**src/rtl/riscv_pkg.sv**
```systemverilog
// Shared RV32I pipeline definitions: data width, canonical NOP encoding and
// the fetch-stage FSM states.
package riscv_pkg;

  localparam int XLEN = 32;

  localparam logic [XLEN-1:0] NOP_INSTR = 32'h0000_0013;

  typedef enum logic {
    RUN  = 1'b0,
    HOLD = 1'b1
  } fetch_state_t;

  // Instruction addresses are always word aligned; low bits are dropped.
  function automatic logic [XLEN-1:0] align_pc(input logic [XLEN-1:0] pc);
    return {pc[XLEN-1:2], 2'b00};
  endfunction

endpackage

```
**src/rtl/fetch_hold_buffer.sv**
```systemverilog
// One-entry instruction/PC store that parks an in-flight fetch response
// while the front end is stalled.
module fetch_hold_buffer
  import riscv_pkg::*;
(
  input  logic            clk,
  input  logic            rst_n,
  input  logic            load,
  input  logic            release_en,
  input  logic            flush,
  input  logic [XLEN-1:0] load_instr,
  input  logic [XLEN-1:0] load_pc,
  output logic            full,
  output logic [XLEN-1:0] instr,
  output logic [XLEN-1:0] pc
);

  // release is a reserved word, hence release_en; flush beats load beats release.
  always_ff @(posedge clk or negedge rst_n) begin
    if (!rst_n) begin
      full  <= 1'b0;
      instr <= NOP_INSTR;
      pc    <= '0;
    end else if (flush) begin
      full <= 1'b0;
    end else if (load) begin
      full  <= 1'b1;
      instr <= load_instr;
      pc    <= load_pc;
    end else if (release_en) begin
      full <= 1'b0;
    end
  end

endmodule

```
**src/rtl/fetch_stage.sv**
```systemverilog
// RV32I instruction fetch stage: PC, 1-cycle imem interface, IF/ID register
// and stall hold buffer. Optional perf counters under FETCH_PERF_CNT_EN.
module fetch_stage
  import riscv_pkg::*;
#(
  parameter logic [XLEN-1:0] RESET_PC = 32'h0000_0000
) (
  input  logic            clk,
  input  logic            rst_n,
  input  logic            hazard_fe_enable,
  input  logic            hazard_if_id_clear,
  input  logic            redirect_valid,
  input  logic [XLEN-1:0] redirect_pc,
  output logic            imem_req,
  output logic [XLEN-1:0] imem_addr,
  input  logic [XLEN-1:0] imem_rdata,
  output logic [XLEN-1:0] if_id_instr,
  output logic [XLEN-1:0] if_id_pc,
  output logic [XLEN-1:0] if_id_pc_plus4,
  output logic            if_id_valid
`ifdef FETCH_PERF_CNT_EN
  ,
  output logic [31:0]     perf_stall_cycles,
  output logic [31:0]     perf_redirects
`endif
);

  logic [XLEN-1:0] pc_q;
  logic [XLEN-1:0] pc_d;
  logic            rsp_valid_q;
  logic [XLEN-1:0] rsp_pc_q;
  logic [XLEN-1:0] redirect_target;

  fetch_state_t    state;
  fetch_state_t    state_next;

  logic            hold_load;
  logic            hold_release;
  logic            hold_flush;
  logic            hold_full;
  logic [XLEN-1:0] hold_instr;
  logic [XLEN-1:0] hold_pc;

  logic            if_id_load;
  logic [XLEN-1:0] if_id_instr_d;
  logic [XLEN-1:0] if_id_pc_d;
  logic            if_id_valid_d;

  // No request in a redirect cycle: pc_q still points down the wrong path.
  assign imem_req        = hazard_fe_enable && !redirect_valid;
  assign imem_addr       = pc_q;
  assign redirect_target = align_pc(redirect_pc);
  assign if_id_pc_plus4  = if_id_pc + 32'd4;

  fetch_hold_buffer u_hold_buffer (
    .clk        (clk),
    .rst_n      (rst_n),
    .load       (hold_load),
    .release_en (hold_release),
    .flush      (hold_flush),
    .load_instr (imem_rdata),
    .load_pc    (rsp_pc_q),
    .full       (hold_full),
    .instr      (hold_instr),
    .pc         (hold_pc)
  );

  always_ff @(posedge clk or negedge rst_n) begin
    if (!rst_n) begin
      pc_q        <= RESET_PC;
      rsp_valid_q <= 1'b0;
      rsp_pc_q    <= '0;
    end else begin
      pc_q        <= pc_d;
      rsp_valid_q <= imem_req;
      if (imem_req) begin
        rsp_pc_q <= pc_q;
      end
    end
  end

  always_ff @(posedge clk or negedge rst_n) begin
    if (!rst_n) begin
      state <= RUN;
    end else begin
      state <= state_next;
    end
  end

  always_comb begin
    state_next = state;
    if (redirect_valid) begin
      state_next = RUN;
    end else begin
      case (state)
        RUN:     if (!hazard_fe_enable && rsp_valid_q) state_next = HOLD;
        HOLD:    if (hazard_fe_enable) state_next = RUN;
        default: state_next = RUN;
      endcase
    end
  end

  // A clear only overrides what IF/ID loads; PC and hold buffer still follow
  // the stall/advance rules so the fetch stream stays consistent.
  always_comb begin
    pc_d          = pc_q;
    if_id_load    = 1'b0;
    if_id_instr_d = NOP_INSTR;
    if_id_pc_d    = '0;
    if_id_valid_d = 1'b0;
    hold_load     = 1'b0;
    hold_release  = 1'b0;
    hold_flush    = 1'b0;

    if (redirect_valid) begin
      pc_d       = redirect_target;
      if_id_load = 1'b1;
      hold_flush = 1'b1;
    end else begin
      if (hazard_fe_enable) begin
        pc_d = pc_q + 32'd4;
      end

      case (state)
        RUN: begin
          if (hazard_fe_enable) begin
            if_id_load    = 1'b1;
            if_id_instr_d = imem_rdata;
            if_id_pc_d    = rsp_pc_q;
            if_id_valid_d = rsp_valid_q;
          end else if (rsp_valid_q) begin
            hold_load = 1'b1;
          end
        end
        HOLD: begin
          if (hazard_fe_enable) begin
            if_id_load    = 1'b1;
            if_id_instr_d = hold_instr;
            if_id_pc_d    = hold_pc;
            if_id_valid_d = hold_full;
            hold_release  = 1'b1;
          end
        end
        default: ;
      endcase

      if (hazard_if_id_clear) begin
        if_id_load    = 1'b1;
        if_id_instr_d = NOP_INSTR;
        if_id_pc_d    = '0;
        if_id_valid_d = 1'b0;
      end
    end
  end

  always_ff @(posedge clk or negedge rst_n) begin
    if (!rst_n) begin
      if_id_instr <= NOP_INSTR;
      if_id_pc    <= '0;
      if_id_valid <= 1'b0;
    end else if (if_id_load) begin
      if_id_instr <= if_id_instr_d;
      if_id_pc    <= if_id_pc_d;
      if_id_valid <= if_id_valid_d;
    end
  end

`ifdef FETCH_PERF_CNT_EN
  // Both counters stick at all-ones rather than wrapping.
  always_ff @(posedge clk or negedge rst_n) begin
    if (!rst_n) begin
      perf_stall_cycles <= '0;
      perf_redirects    <= '0;
    end else begin
      if (!hazard_fe_enable && (perf_stall_cycles != 32'hFFFF_FFFF)) begin
        perf_stall_cycles <= perf_stall_cycles + 32'd1;
      end
      if (redirect_valid && (perf_redirects != 32'hFFFF_FFFF)) begin
        perf_redirects <= perf_redirects + 32'd1;
      end
    end
  end
`endif

endmodule

```
**config.mk**
```make
export PLATFORM = ihp-sg13g2
export DESIGN_NAME = fetch_stage
export DESIGN_NICKNAME = d
export VERILOG_FILES = /design/src/rtl/riscv_pkg.sv /design/src/rtl/fetch_hold_buffer.sv /design/src/rtl/fetch_stage.sv
export SDC_FILE = /design/constraint.sdc
export NUM_CORES = 1
export LEC_CHECK = 0
export BUFFER_PORTS_ARGS = -buffer_cell sg13g2_buf_2
export CAP_MARGIN = 10
export CORE_MARGIN = 22
export CORE_UTILIZATION = 56
export CTS_BUF_LIST = sg13g2_buf_4 sg13g2_buf_8
export DETAILED_ROUTE_END_ITERATION = 16
export MAX_ROUTING_LAYER = Metal4
export PLACE_DENSITY = 0.8
export SLEW_MARGIN = 20
export SYNTH_ARGS = -nofsm -noshare
export SYNTH_HDL_FRONTEND = slang
export SYNTH_SLANG_ARGS = --single-unit
```
**constraint.sdc**
```tcl
create_clock -name clk -period 1.8 [get_ports clk]
set_clock_uncertainty 0.15 [all_clocks]
set_input_delay 0.09 -clock clk [delete_from_list [all_inputs] [get_ports clk]]
set_output_delay 0.09 -clock clk [all_outputs]
set_load 0.1 [all_outputs]
```
==> results of run 1 <==
## worst max-delay path, cell delays in order, from the launching register on
cell	delay (ps)
dfrbpq_2	180
and4_2	180
and3_2	180
and3_2	180
buf_8	90
nand4_1	120
xnor2_1	160
buf_8	150
## what timing repair did
action	CTS	global route
hold buffers	73	0
resized for setup	18	37
setup buffers	12	17
endpoints found under the setup margin	16	18
pin swaps	8	19
endpoints found under the hold margin	101	0
## synth_stat cells
library cell | count | area share, %
xor2_1 | 16 | 1.4
or4_1 | 2 | 0.18
buf_8 | 6 | 0.88
buf_1 | 40 | 1.8
a21o_1 | 2 | 0.16
or2_1 | 1 | 0.057
a22oi_1 | 63 | 4.3
and4_2 | 2 | 0.20
xnor2_1 | 42 | 3.8
nor2_1 | 11 | 0.50
nor2b_1 | 1 | 0.057
nand3_1 | 21 | 1.2
and3_1 | 5 | 0.40
dfrbpq_1 | 189 | 58
nand4_1 | 13 | 0.88
o21ai_1 | 35 | 2.0
nand2_1 | 54 | 2.4
nor4_1 | 5 | 0.34
buf_4 | 2 | 0.18
and2_1 | 6 | 0.34
nand2b_1 | 1 | 0.057
nor3_1 | 13 | 0.73
tielo | 1 | 0.045
mux2_1 | 149 | 17
and4_1 | 2 | 0.18
a21oi_1 | 1 | 0.057
buf_2 | 14 | 0.79
inv_1 | 74 | 2.5
## cell type report
type	instances	area, µm²	share of cell area [%]
clock buffer	49	1160	5.49
clock inverter	6	32.7	0.155
inverter	74	403	1.91
multi-input combinational	445	5830	27.7
sequential	189	9300	44.2
tie	2	14.5	0.0689
timing repair buffer	411	4320	20.5
## stage by stage
step           instances  hold WS [ps]  TNS (ps)  instance area, µm²
3_3_place_gp        1019           104         0               18200
4_1_cts             1159          47.9     -53.6               20800
2_1_floorplan        772          21.3     -5030               16100
3_5_place_dp        1019           106         0               18200
5_1_grt             1176          64.8      -863               21100
6_report            1176          60.5    -0.325               21100
## cell families (layout without fill, tap and decap cells)
group / after synthesis / count (layout) / share of synthesized area [%]
AO/OA/AOI/OAI: 101 / 101 / 6.45
XOR/XNOR: 58 / 58 / 5.25
buffers and inverters: 136 / 540 / 6.17
flip-flops: 189 / 189 / 57.7
multiplexers: 149 / 149 / 16.8
other: 1 / 2 / 0.0452
AND/OR/NAND/NOR: 137 / 137 / 7.55
## layer usage
layer   vias to the layer above  share of wire (%)  global-route usage, %  wire length (µm)
Metal1                     3610                  -                      -                 -
Metal2                     3216                 52                   25.3             17900
Metal3                      178                 44                   15.6             15300
Metal4                        0                3.5                  0.246              1220
Metal5                        -                  0                      -                 0
## report_power, final
group | internal (mW) | total, mW | switching, mW
Sequential | 6.48 | 6.77 | 0.288
Clock | 2.00 | 3.18 | 1.18
Combinational | 0.671 | 1.59 | 0.915
Total | 9.15 | 11.5 | 2.38
## worst min path at each step
stage                  startpoint                                  to  slack, ps  cells after the start
3_3_place_gp        imem_rdata[1]  u_hold_buffer.instr[1]$_DFFE_PN1P_        100                      2
3_5_place_dp        imem_rdata[1]  u_hold_buffer.instr[1]$_DFFE_PN1P_        110                      2
2_1_floorplan       imem_rdata[0]  u_hold_buffer.instr[0]$_DFFE_PN1P_         20                      1
4_1_cts        hazard_if_id_clear         if_id_instr[29]$_DFFE_PN0P_         50                      5
5_1_grt        hazard_if_id_clear         if_id_instr[30]$_DFFE_PN0P_         60                      5
6_report       hazard_if_id_clear         if_id_instr[30]$_DFFE_PN0P_         60                      5
## flip-flops by register name, summed over array words and instances (netlist names)
name                 flops
if_id_instr             32
if_id_pc                31
if_id_valid              1
imem_addr               30
rsp_pc_q                30
rsp_valid_q              1
state                    1
u_hold_buffer.full       1
u_hold_buffer.instr     32
u_hold_buffer.pc        30
==> metrics.md, run 1 <==
| Metric | Value |
|---|---|
| Count of final max-slew check failures | 0 |
| Starting density of the core | 57.1% |
| Slew at the pin closest to its max-slew limit | 425 ps |
| Die area | 45500 µm² |
| Area of the mapped netlist | 16100 µm² |
| Top fanout value on the critical path | 7 |
| First element of the critical path | if_id_pc[6]$_DFFE_PN0P_ |
| Antenna-violating nets left | 0 |
| Post-CTS clock slew at the launch and capture registers of the worst setup and hold paths | 30 ps |
| Global-route wire length before repair | 51900 µm |
| Final Wtd Congestion | 0.717 |
| Avg Synthesized Cell Area | 20.8 µm² |
| Share of cells above drive strength 1 | 25.0% |
| Via count of the first global-routing pass | 7277 |
| Failing checks | fanout limit, setup timing |
| Run status | complete, but fails checks |
| Synthesis-to-layout area growth | 31.2% |
| Leakage power figure | 639 nW |
| Via/cell ratio | 5.96 |
| Post-synth cell types | 28 |
| Worst r2r src | imem_addr[10]$_DFFE_PN0P_ |
| Count of vias placed by the detailed router | 7004 |
| # rows | 44 |
| Endpoint of the worst setup timing path | if_id_pc_plus4[28] |
| RSZ-0062 raised after global routing | true |
| Number of max-fanout violations in the final report | 1 |
| Reg2reg end | imem_addr[18]$_DFFE_PN0P_ |
| Input/output buffers | 194 |
| Max-cap viol count | 0 |
| Design Power | 11.5 mW |
| Leading cell type in the layout, fill and taps excluded | buf_2 |
| Placeable core region | 28100 µm² |
| Number of warnings printed during yosys synthesis | 1 |
| Later-pin clock latency in the skew report | 310 ps |
| IO Count | 199 |
| Portion of the clock cycle consumed by the worst path in the final layout | 100% |
| Die width | 213 µm |
| Overflow after GRT | 0 |
| Highest-count cells in the layout ignoring fill and taps | buf_2, dfrbpq_1, mux2_1 |
| Count of antenna diodes in the layout | 0 |
| Routed wire length | 34500 µm |
| Pre-CTS worst setup slack | 81.5 ps |
| Deepest level of the CTS H-tree | 5 |
| Number of tap cells added at floorplan | 0 |
| Worst Path Required | 1560 ps |
| Worst ir drop on vdd | 16400 µV |
| Count of routing violations after the opening detailed-route iteration | 410 |
| Type of element capturing the critical path | primary output |
| Slack of the worst reg-to-reg path | 50 ps |
| Detailed Routing Iterations Pass 1 | 5 |
| Vert. Die Dim | 213 µm |
| Power per cell area | 548 nW/µm² |
| Arr. time, crit path | 1560 ps |
| Flip-flop and latch count after synthesis | 189 |
| Drt wl/cell | 29.3 µm |
| DRC violations left | 0 |
| Gr usage total | 13.9% |
| Maximum buffer depth of the clock tree | 3 |
| Fraction of the core area covered by cells at the end of the flow | 74.9% |
| Worst reg-to-reg path cell count | 7 |
| Antenna violations before repair | 0 |
| Mapped Cells | 771 |
| Fill count | 1072 |
| Post-DP HPWL | 24500 µm |
| Total clock buffers created by CTS | 49 |
| Cell at the root of the clock tree | buf_8 |
| Start-to-end type of the worst setup path | register to primary output |
| Total Nets Final | 1241 |
| Clock sink total | 189 |
| Type of the most critical hold path | input pin to register |
| Crit path launch type | register |
| Relative slew margins | 83.0% |
| Setup violation total in the final timing report | 1 |
| Hold violation total from the final report | 0 |
| TritonCTS clock tree | built |
| Min Clock Period, post-route | 1800 ps |
| Highest Clock Rate | 555 MHz |
| Maximum number of pins on one net before global-route repair | 17 |
| Final worst-path setup slack | -0.325 ps |
| Seq/Total Area, Yosys | 57.7% |
(Power assumes the default switching activity.)
==> run 2: changes to the inputs <==
--- a/config.mk
+++ b/config.mk
@@ -8,11 +8,11 @@
 export BUFFER_PORTS_ARGS = -buffer_cell sg13g2_buf_2
 export CAP_MARGIN = 10
 export CORE_MARGIN = 22
-export CORE_UTILIZATION = 56
+export CORE_UTILIZATION = 46
 export CTS_BUF_LIST = sg13g2_buf_4 sg13g2_buf_8
 export DETAILED_ROUTE_END_ITERATION = 16
 export MAX_ROUTING_LAYER = Metal4
-export PLACE_DENSITY = 0.8
+export PLACE_DENSITY = 0.67
 export SLEW_MARGIN = 20
 export SYNTH_ARGS = -nofsm -noshare
 export SYNTH_HDL_FRONTEND = slang
==> metrics.md, run 2 (synthesis results as in run 1) <==
| Metric | Value |
|---|---|
| Drt wl/cell | 28.4 µm |
| Total clock buffers created by CTS | 49 |
| DR WL Metal3 | 15200 µm |
| IO Count | 199 |
| Failing checks | fanout limit, setup timing |
| Max-cap viol count | 0 |
| Highest Clock Rate | 541 MHz |
| Count of routing violations after the opening detailed-route iteration | 319 |
| Number of buffers and inverters on the critical path | 2 |
| Min Clock Period, post-route | 1850 ps |
| Post-placement cell area | 18200 µm² |
| Sum of routed wire segments on Metal2 | 18100 µm |
| Overflow after GRT | 0 |
| Slack of the worst reg-to-reg path | 250 ps |
| Highest-count cells in the layout ignoring fill and taps | buf_2, dfrbpq_1, mux2_1 |
| Relative slew margins | 86.2% |
| Slowest stage delay, CP | 200 ps |
| Worst Hold Path Cells | 5 |
| Final worst-path setup slack | -49.2 ps |
| Worst ir drop on vdd | 4360 µV |
| Cell with the most instances on the worst path | and3_2 |
| Post-DP HPWL | 25200 µm |
| Slew at the pin closest to its max-slew limit | 347 ps |
| Largest regs | if_id_instr x32, u_hold_buffer.instr x32, if_id_pc x31 |
| Input/output buffers | 194 |
| Maximum number of pins on one net before global-route repair | 17 |
| Vert. Die Dim | 231 µm |
| Clock sink total | 189 |
| Cell at the root of the clock tree | buf_8 |
| Worst r2r src | imem_addr[6]$_DFFE_PN0P_ |
| Count of final max-slew check failures | 0 |
| Largest delay contributor family on the critical path | simple AND/OR/NAND/NOR gates |
| Crit-path slowest cell | and3_2 |
| Power per cell area | 544 nW/µm² |
| Reg2reg end | imem_addr[28]$_DFFE_PN0P_ |
| TritonCTS clock tree | built |
| Count of vias placed by the detailed router | 6777 |
| Synthesis-to-layout area growth | 31.5% |
| Gr usage total | 11.4% |
| Starting density of the core | 46.4% |
| Placeable core region | 34600 µm² |
| RSZ-0062 raised after global routing | true |
| Design Power | 11.5 mW |
| Global-route wire length before repair | 50500 µm |
| Run status | complete, but fails checks |
| Via/cell ratio | 5.76 |
| Antenna violations before repair | 0 |
| Arr. time, crit path | 1610 ps |
| Number of max-fanout violations in the final report | 1 |
| Portion of the clock cycle consumed by the worst path in the final layout | 103% |
| Stages on worst setup path | 7 |
| Deepest level of the CTS H-tree | 5 |
| Count of antenna diodes in the layout | 0 |
| Detailed Routing Iterations Pass 1 | 4 |
| Hold violation total from the final report | 0 |
| Summed area of non-filler cells in the final layout | 21100 µm² |
| Post-CTS clock slew at the launch and capture registers of the worst setup and hold paths | 30 ps |
| Worst reg-to-reg path cell count | 6 |
| Maximum buffer depth of the clock tree | 3 |
| Top fanout value on the critical path | 6 |
| Total Nets Final | 1242 |
| Start-to-end type of the worst setup path | register to primary output |
| Via count of the first global-routing pass | 7111 |
| Die width | 231 µm |
| Leakage power figure | 1010 nW |
| DRC violations left | 0 |
| Leading cell type in the layout, fill and taps excluded | buf_2 |
| Die area | 53300 µm² |
| WL Metal4 | 219 µm |
| Type of the most critical hold path | input pin to register |
| Antenna-violating nets left | 0 |
| Share of cells above drive strength 1 | 24.8% |
| Later-pin clock latency in the skew report | 300 ps |
| # rows | 49 |
| Routed wire length | 33500 µm |
| Setup violation total in the final timing report | 5 |
| Worst Path Required | 1560 ps |
| Endpoint of the worst setup timing path | if_id_pc_plus4[28] |
| Type of element capturing the critical path | primary output |
| First element of the critical path | if_id_pc[9]$_DFFE_PN0P_ |
| Crit path launch type | register |
| Number of tap cells added at floorplan | 0 |
| CP cell instances | and4_2 -> and3_2 -> and3_2 -> buf_8 -> nand4_1 -> xnor2_1 -> buf_16 |
| Final Wtd Congestion | 0.699 |
run 2: cell count changes in the layout (fill, tap and decap cells not counted), sizes merged:
cell | before | now
dlygate4sd3 | 73 | 71
buf | 387 | 390
run 2: layout make-up:
| type | count | area, µm² |
|---|---|---|
| tie cells | 2 | 14.5 |
| inverters | 74 | 403 |
| clock buffers | 49 | 1160 |
| clock inverters | 6 | 32.7 |
| repair buffers | 412 | 4390 |
| fillers | 1718 | 13500 |
| flip-flops and latches | 189 | 9290 |
| multi-input cells | 445 | 5820 |
run 2: worst min-delay path by stage:
stage / startpoint / to / slack [ps]
finish: hazard_if_id_clear / if_id_instr[29]$_DFFE_PN0P_ / 30
global route: hazard_if_id_clear / if_id_pc[12]$_DFFE_PN0P_ / 30
detailed placement: redirect_pc[25] / imem_addr[25]$_DFFE_PN0P_ / 110
CTS: hazard_if_id_clear / if_id_instr[29]$_DFFE_PN0P_ / 20
floorplan: imem_rdata[0] / u_hold_buffer.instr[0]$_DFFE_PN1P_ / 20
global placement: redirect_pc[26] / imem_addr[26]$_DFFE_PN0P_ / 110
run 2: power breakdown:
part,switching [mW],total (mW),internal [mW]
registers,0.274,6.75,6.48
logic,0.896,1.56,0.667
clock network,1.16,3.17,2.00
run 2: layer usage:
layer / share of wire [%] / global-route usage (%) / up-vias
Metal5: 0 / - / -
Metal4: 0.65 / 0 / 0
Metal3: 45 / 13.2 / 66
Metal2: 54 / 20.3 / 3100
Metal1: - / - / 3611
run 2: what timing repair did:
| item | CTS | global route |
|---|---|---|
| pin swaps | 12 | 11 |
| setup buffers | 18 | 14 |
| resized for setup | 20 | 26 |
| hold buffers | 71 | 0 |
| endpoints found under the setup margin | 18 | 20 |
| endpoints found under the hold margin | 100 | 0 |
run 2: per-stage QoR:
step	utilization (%)	setup TNS, ps	setup slack [ps]	hold slack [ps]	instances
after CTS	60.2	-91.9	-52.6	15.2	1163
final	61.0	-145	-49.2	34.6	1177
after detailed placement	52.8	0	133	107	1019
after global routing	61.0	-1040	-141	27.6	1177
after floorplan	-	-5030	-396	21.3	772
after global placement	52.8	0	155	105	1019
run 2: worst register-to-register path, stage by stage (launching register included):
cell      delay, ps
dfrbpq_1        240
nand3_1         170
or4_1           320
buf_2           160
nor2_1          170
xnor2_1         130
o21ai_1          80
==> run 3: changes to the inputs <==
--- a/config.mk
+++ b/config.mk
@@ -8,11 +8,12 @@
 export BUFFER_PORTS_ARGS = -buffer_cell sg13g2_buf_2
 export CAP_MARGIN = 10
 export CORE_MARGIN = 22
-export CORE_UTILIZATION = 46
+export CORE_UTILIZATION = 54
 export CTS_BUF_LIST = sg13g2_buf_4 sg13g2_buf_8
 export DETAILED_ROUTE_END_ITERATION = 16
 export MAX_ROUTING_LAYER = Metal4
-export PLACE_DENSITY = 0.67
+export PLACE_DENSITY = 0.78
+export SETUP_SLACK_MARGIN = 0.4
 export SLEW_MARGIN = 20
 export SYNTH_ARGS = -nofsm -noshare
 export SYNTH_HDL_FRONTEND = slang
==> metrics.md, run 3 (synthesis results as in run 1) <==
| Metric | Value |
|---|---|
| Vert. Die Dim | 216 µm |
| Detailed Routing Iterations Pass 1 | 4 |
| Count of routing violations after the opening detailed-route iteration | 247 |
| Summed area of non-filler cells in the final layout | 21600 µm² |
| Fraction of the core area covered by cells at the end of the flow | 73.7% |
| Count of final max-slew check failures | 0 |
| Via count of the first global-routing pass | 7257 |
| Hold endpoint | state$_DFF_PN0_ |
| Count of antenna diodes in the layout | 0 |
| Cell with the most instances on the worst path | buf_8 |
| Arr. time, crit path | 1610 ps |
| Maximum number of pins on one net before global-route repair | 17 |
| Highest Clock Rate | 541 MHz |
| IO Count | 199 |
| Placeable core region | 29300 µm² |
| Relative slew margins | 86.3% |
| Leakage power figure | 683 nW |
| Reg2reg end | imem_addr[30]$_DFFE_PN0P_ |
| Crit-path slowest cell | and4_2 |
| Min Clock Period, post-route | 1850 ps |
| Post-CTS clock slew at the launch and capture registers of the worst setup and hold paths | 30 ps |
| Fill count | 1177 |
| Slew at the pin closest to its max-slew limit | 343 ps |
| Slowest stage delay, CP | 190 ps |
| Leading cell type in the layout, fill and taps excluded | buf_2 |
| Power per cell area | 536 nW/µm² |
| Worst reg-to-reg path cell count | 6 |
| Post-placement cell area | 18300 µm² |
| Later-pin clock latency in the skew report | 310 ps |
| Total clock buffers created by CTS | 49 |
| Routed wire length | 34800 µm |
| Die area | 46800 µm² |
| Start point of the worst min-delay path | redirect_valid |
| Antenna-violating nets left | 0 |
| Number of tap cells added at floorplan | 0 |
| First element of the critical path | if_id_pc[6]$_DFFE_PN0P_ |
| Largest regs | if_id_instr x32, u_hold_buffer.instr x32, if_id_pc x31 |
| # rows | 45 |
| Final Wtd Congestion | 0.732 |
| Total Nets Final | 1254 |
| Pre-CTS worst setup slack | 79.1 ps |
| Setup violation total in the final timing report | 7 |
| DR WL Metal3 | 15400 µm |
| Design Power | 11.6 mW |
| DRC violations left | 0 |
| Combined area of the multi-input logic cells | 5960 µm² |
| Post-Place Cells | 1013 |
| Worst r2r src | imem_addr[8]$_DFFE_PN0P_ |
| Post-Route Setup TNS | -166 ps |
| Gr usage total | 13.5% |
| Start-to-end type of the worst setup path | register to primary output |
| Input/output buffers | 194 |
| Sum of routed wire segments on Metal2 | 18600 µm |
| Top fanout value on the critical path | 5 |
| Worst ir drop on vdd | 11800 µV |
| Global-route wire length before repair | 52500 µm |
| WL Metal4 | 824 µm |
| Worst Hold Path Cells | 3 |
| Via/cell ratio | 5.85 |
| Final worst-path setup slack | -49.4 ps |
| TritonCTS clock tree | built |
| Hold violation total from the final report | 0 |
| Post-DP HPWL | 24200 µm |
| Starting density of the core | 54.8% |
| Cell at the root of the clock tree | buf_8 |
| Crit path launch type | register |
| Deepest level of the CTS H-tree | 5 |
| Slack of the worst reg-to-reg path | 450 ps |
| Max-cap viol count | 0 |
| Clock sink total | 189 |
| Failing checks | fanout limit, setup timing |
| Worst Path Required | 1560 ps |
| Antenna violations before repair | 0 |
| Number of max-fanout violations in the final report | 1 |
| Drt wl/cell | 29.3 µm |
| Min Hold Slack | 26.3 ps |
| Reg area | 9330 µm² |
| Type of element capturing the critical path | primary output |
| Share of cells above drive strength 1 | 29.2% |
| Highest-count cells in the layout ignoring fill and taps | buf_2, dfrbpq_1, mux2_1 |
| Synthesis-to-layout area growth | 34.5% |
| CP cell instances | and4_2 -> and3_2 -> buf_1 -> buf_8 -> and2_2 -> and3_1 -> xor2_1 -> buf_8 |
| Overflow after GRT | 0 |
| Portion of the clock cycle consumed by the worst path in the final layout | 103% |
| Type of the most critical hold path | input pin to register |
| Die width | 216 µm |
| RSZ-0062 raised after global routing | true |
| Count of vias placed by the detailed router | 6960 |
| Maximum buffer depth of the clock tree | 3 |
| Run status | complete, but fails checks |
| Final non-filler cell total | 1190 |
## run 3: cell types whose count changed in the layout (fill, tap and decap cells not counted), sizes merged
cell,previous run,this run
dlygate4sd1,0,1
dlygate4sd3,71,69
inv,80,81
buf,390,403
## run 3: power breakdown
part           switching, mW  total, mW  internal [mW]
clock network           1.19       3.20           2.01
logic                  0.924       1.61          0.689
registers              0.272       6.76           6.49
## run 3: area by class of cell
class	instances	area share [%]
tie	2	0.0672
inverter	74	1.87
timing repair buffer	424	21.7
clock buffer	49	5.35
clock inverter	7	0.176
multi-input combinational	445	27.6
sequential	189	43.2
## run 3: how the worst max path moves through the flow
| stage | endpoint | slack [ps] | depth (start not counted) |
|---|---|---|---|
| final | if_id_pc_plus4[21] | -50 | 8 |
| after global routing | if_id_pc_plus4[31] | -150 | 6 |
| after CTS | if_id_pc_plus4[31] | -20 | 6 |
| after detailed placement | if_id_pc_plus4[31] | 80 | 6 |
| after global placement | if_id_pc_plus4[31] | 90 | 6 |
| after floorplan | if_id_pc_plus4[31] | -400 | 9 |
## run 3: layer usage
layer | GRT usage [%] | up-vias | part of all wire, %
Metal5 | - | - | 0
Metal2 | 23.8 | 3212 | 53
Metal4 | 0.544 | 0 | 2.4
Metal3 | 15.5 | 118 | 44
Metal1 | - | 3630 | -
## run 3: repair_timing
action,CTS,global route
hold endpoints to repair,100,0
setup buffers,28,23
hold buffers,70,0
gates resized for setup,69,20
setup endpoints to repair,98,96
pin swaps,25,18
## run 3: worst max-delay path: cells and delay by family, from the launching register on
| kind | cells | cell delay [ps] |
|---|---|---|
| buf+inv | 3 | 330 |
| xor+xnor | 1 | 140 |
| flops | 1 | 180 |
| simple gates | 4 | 650 |
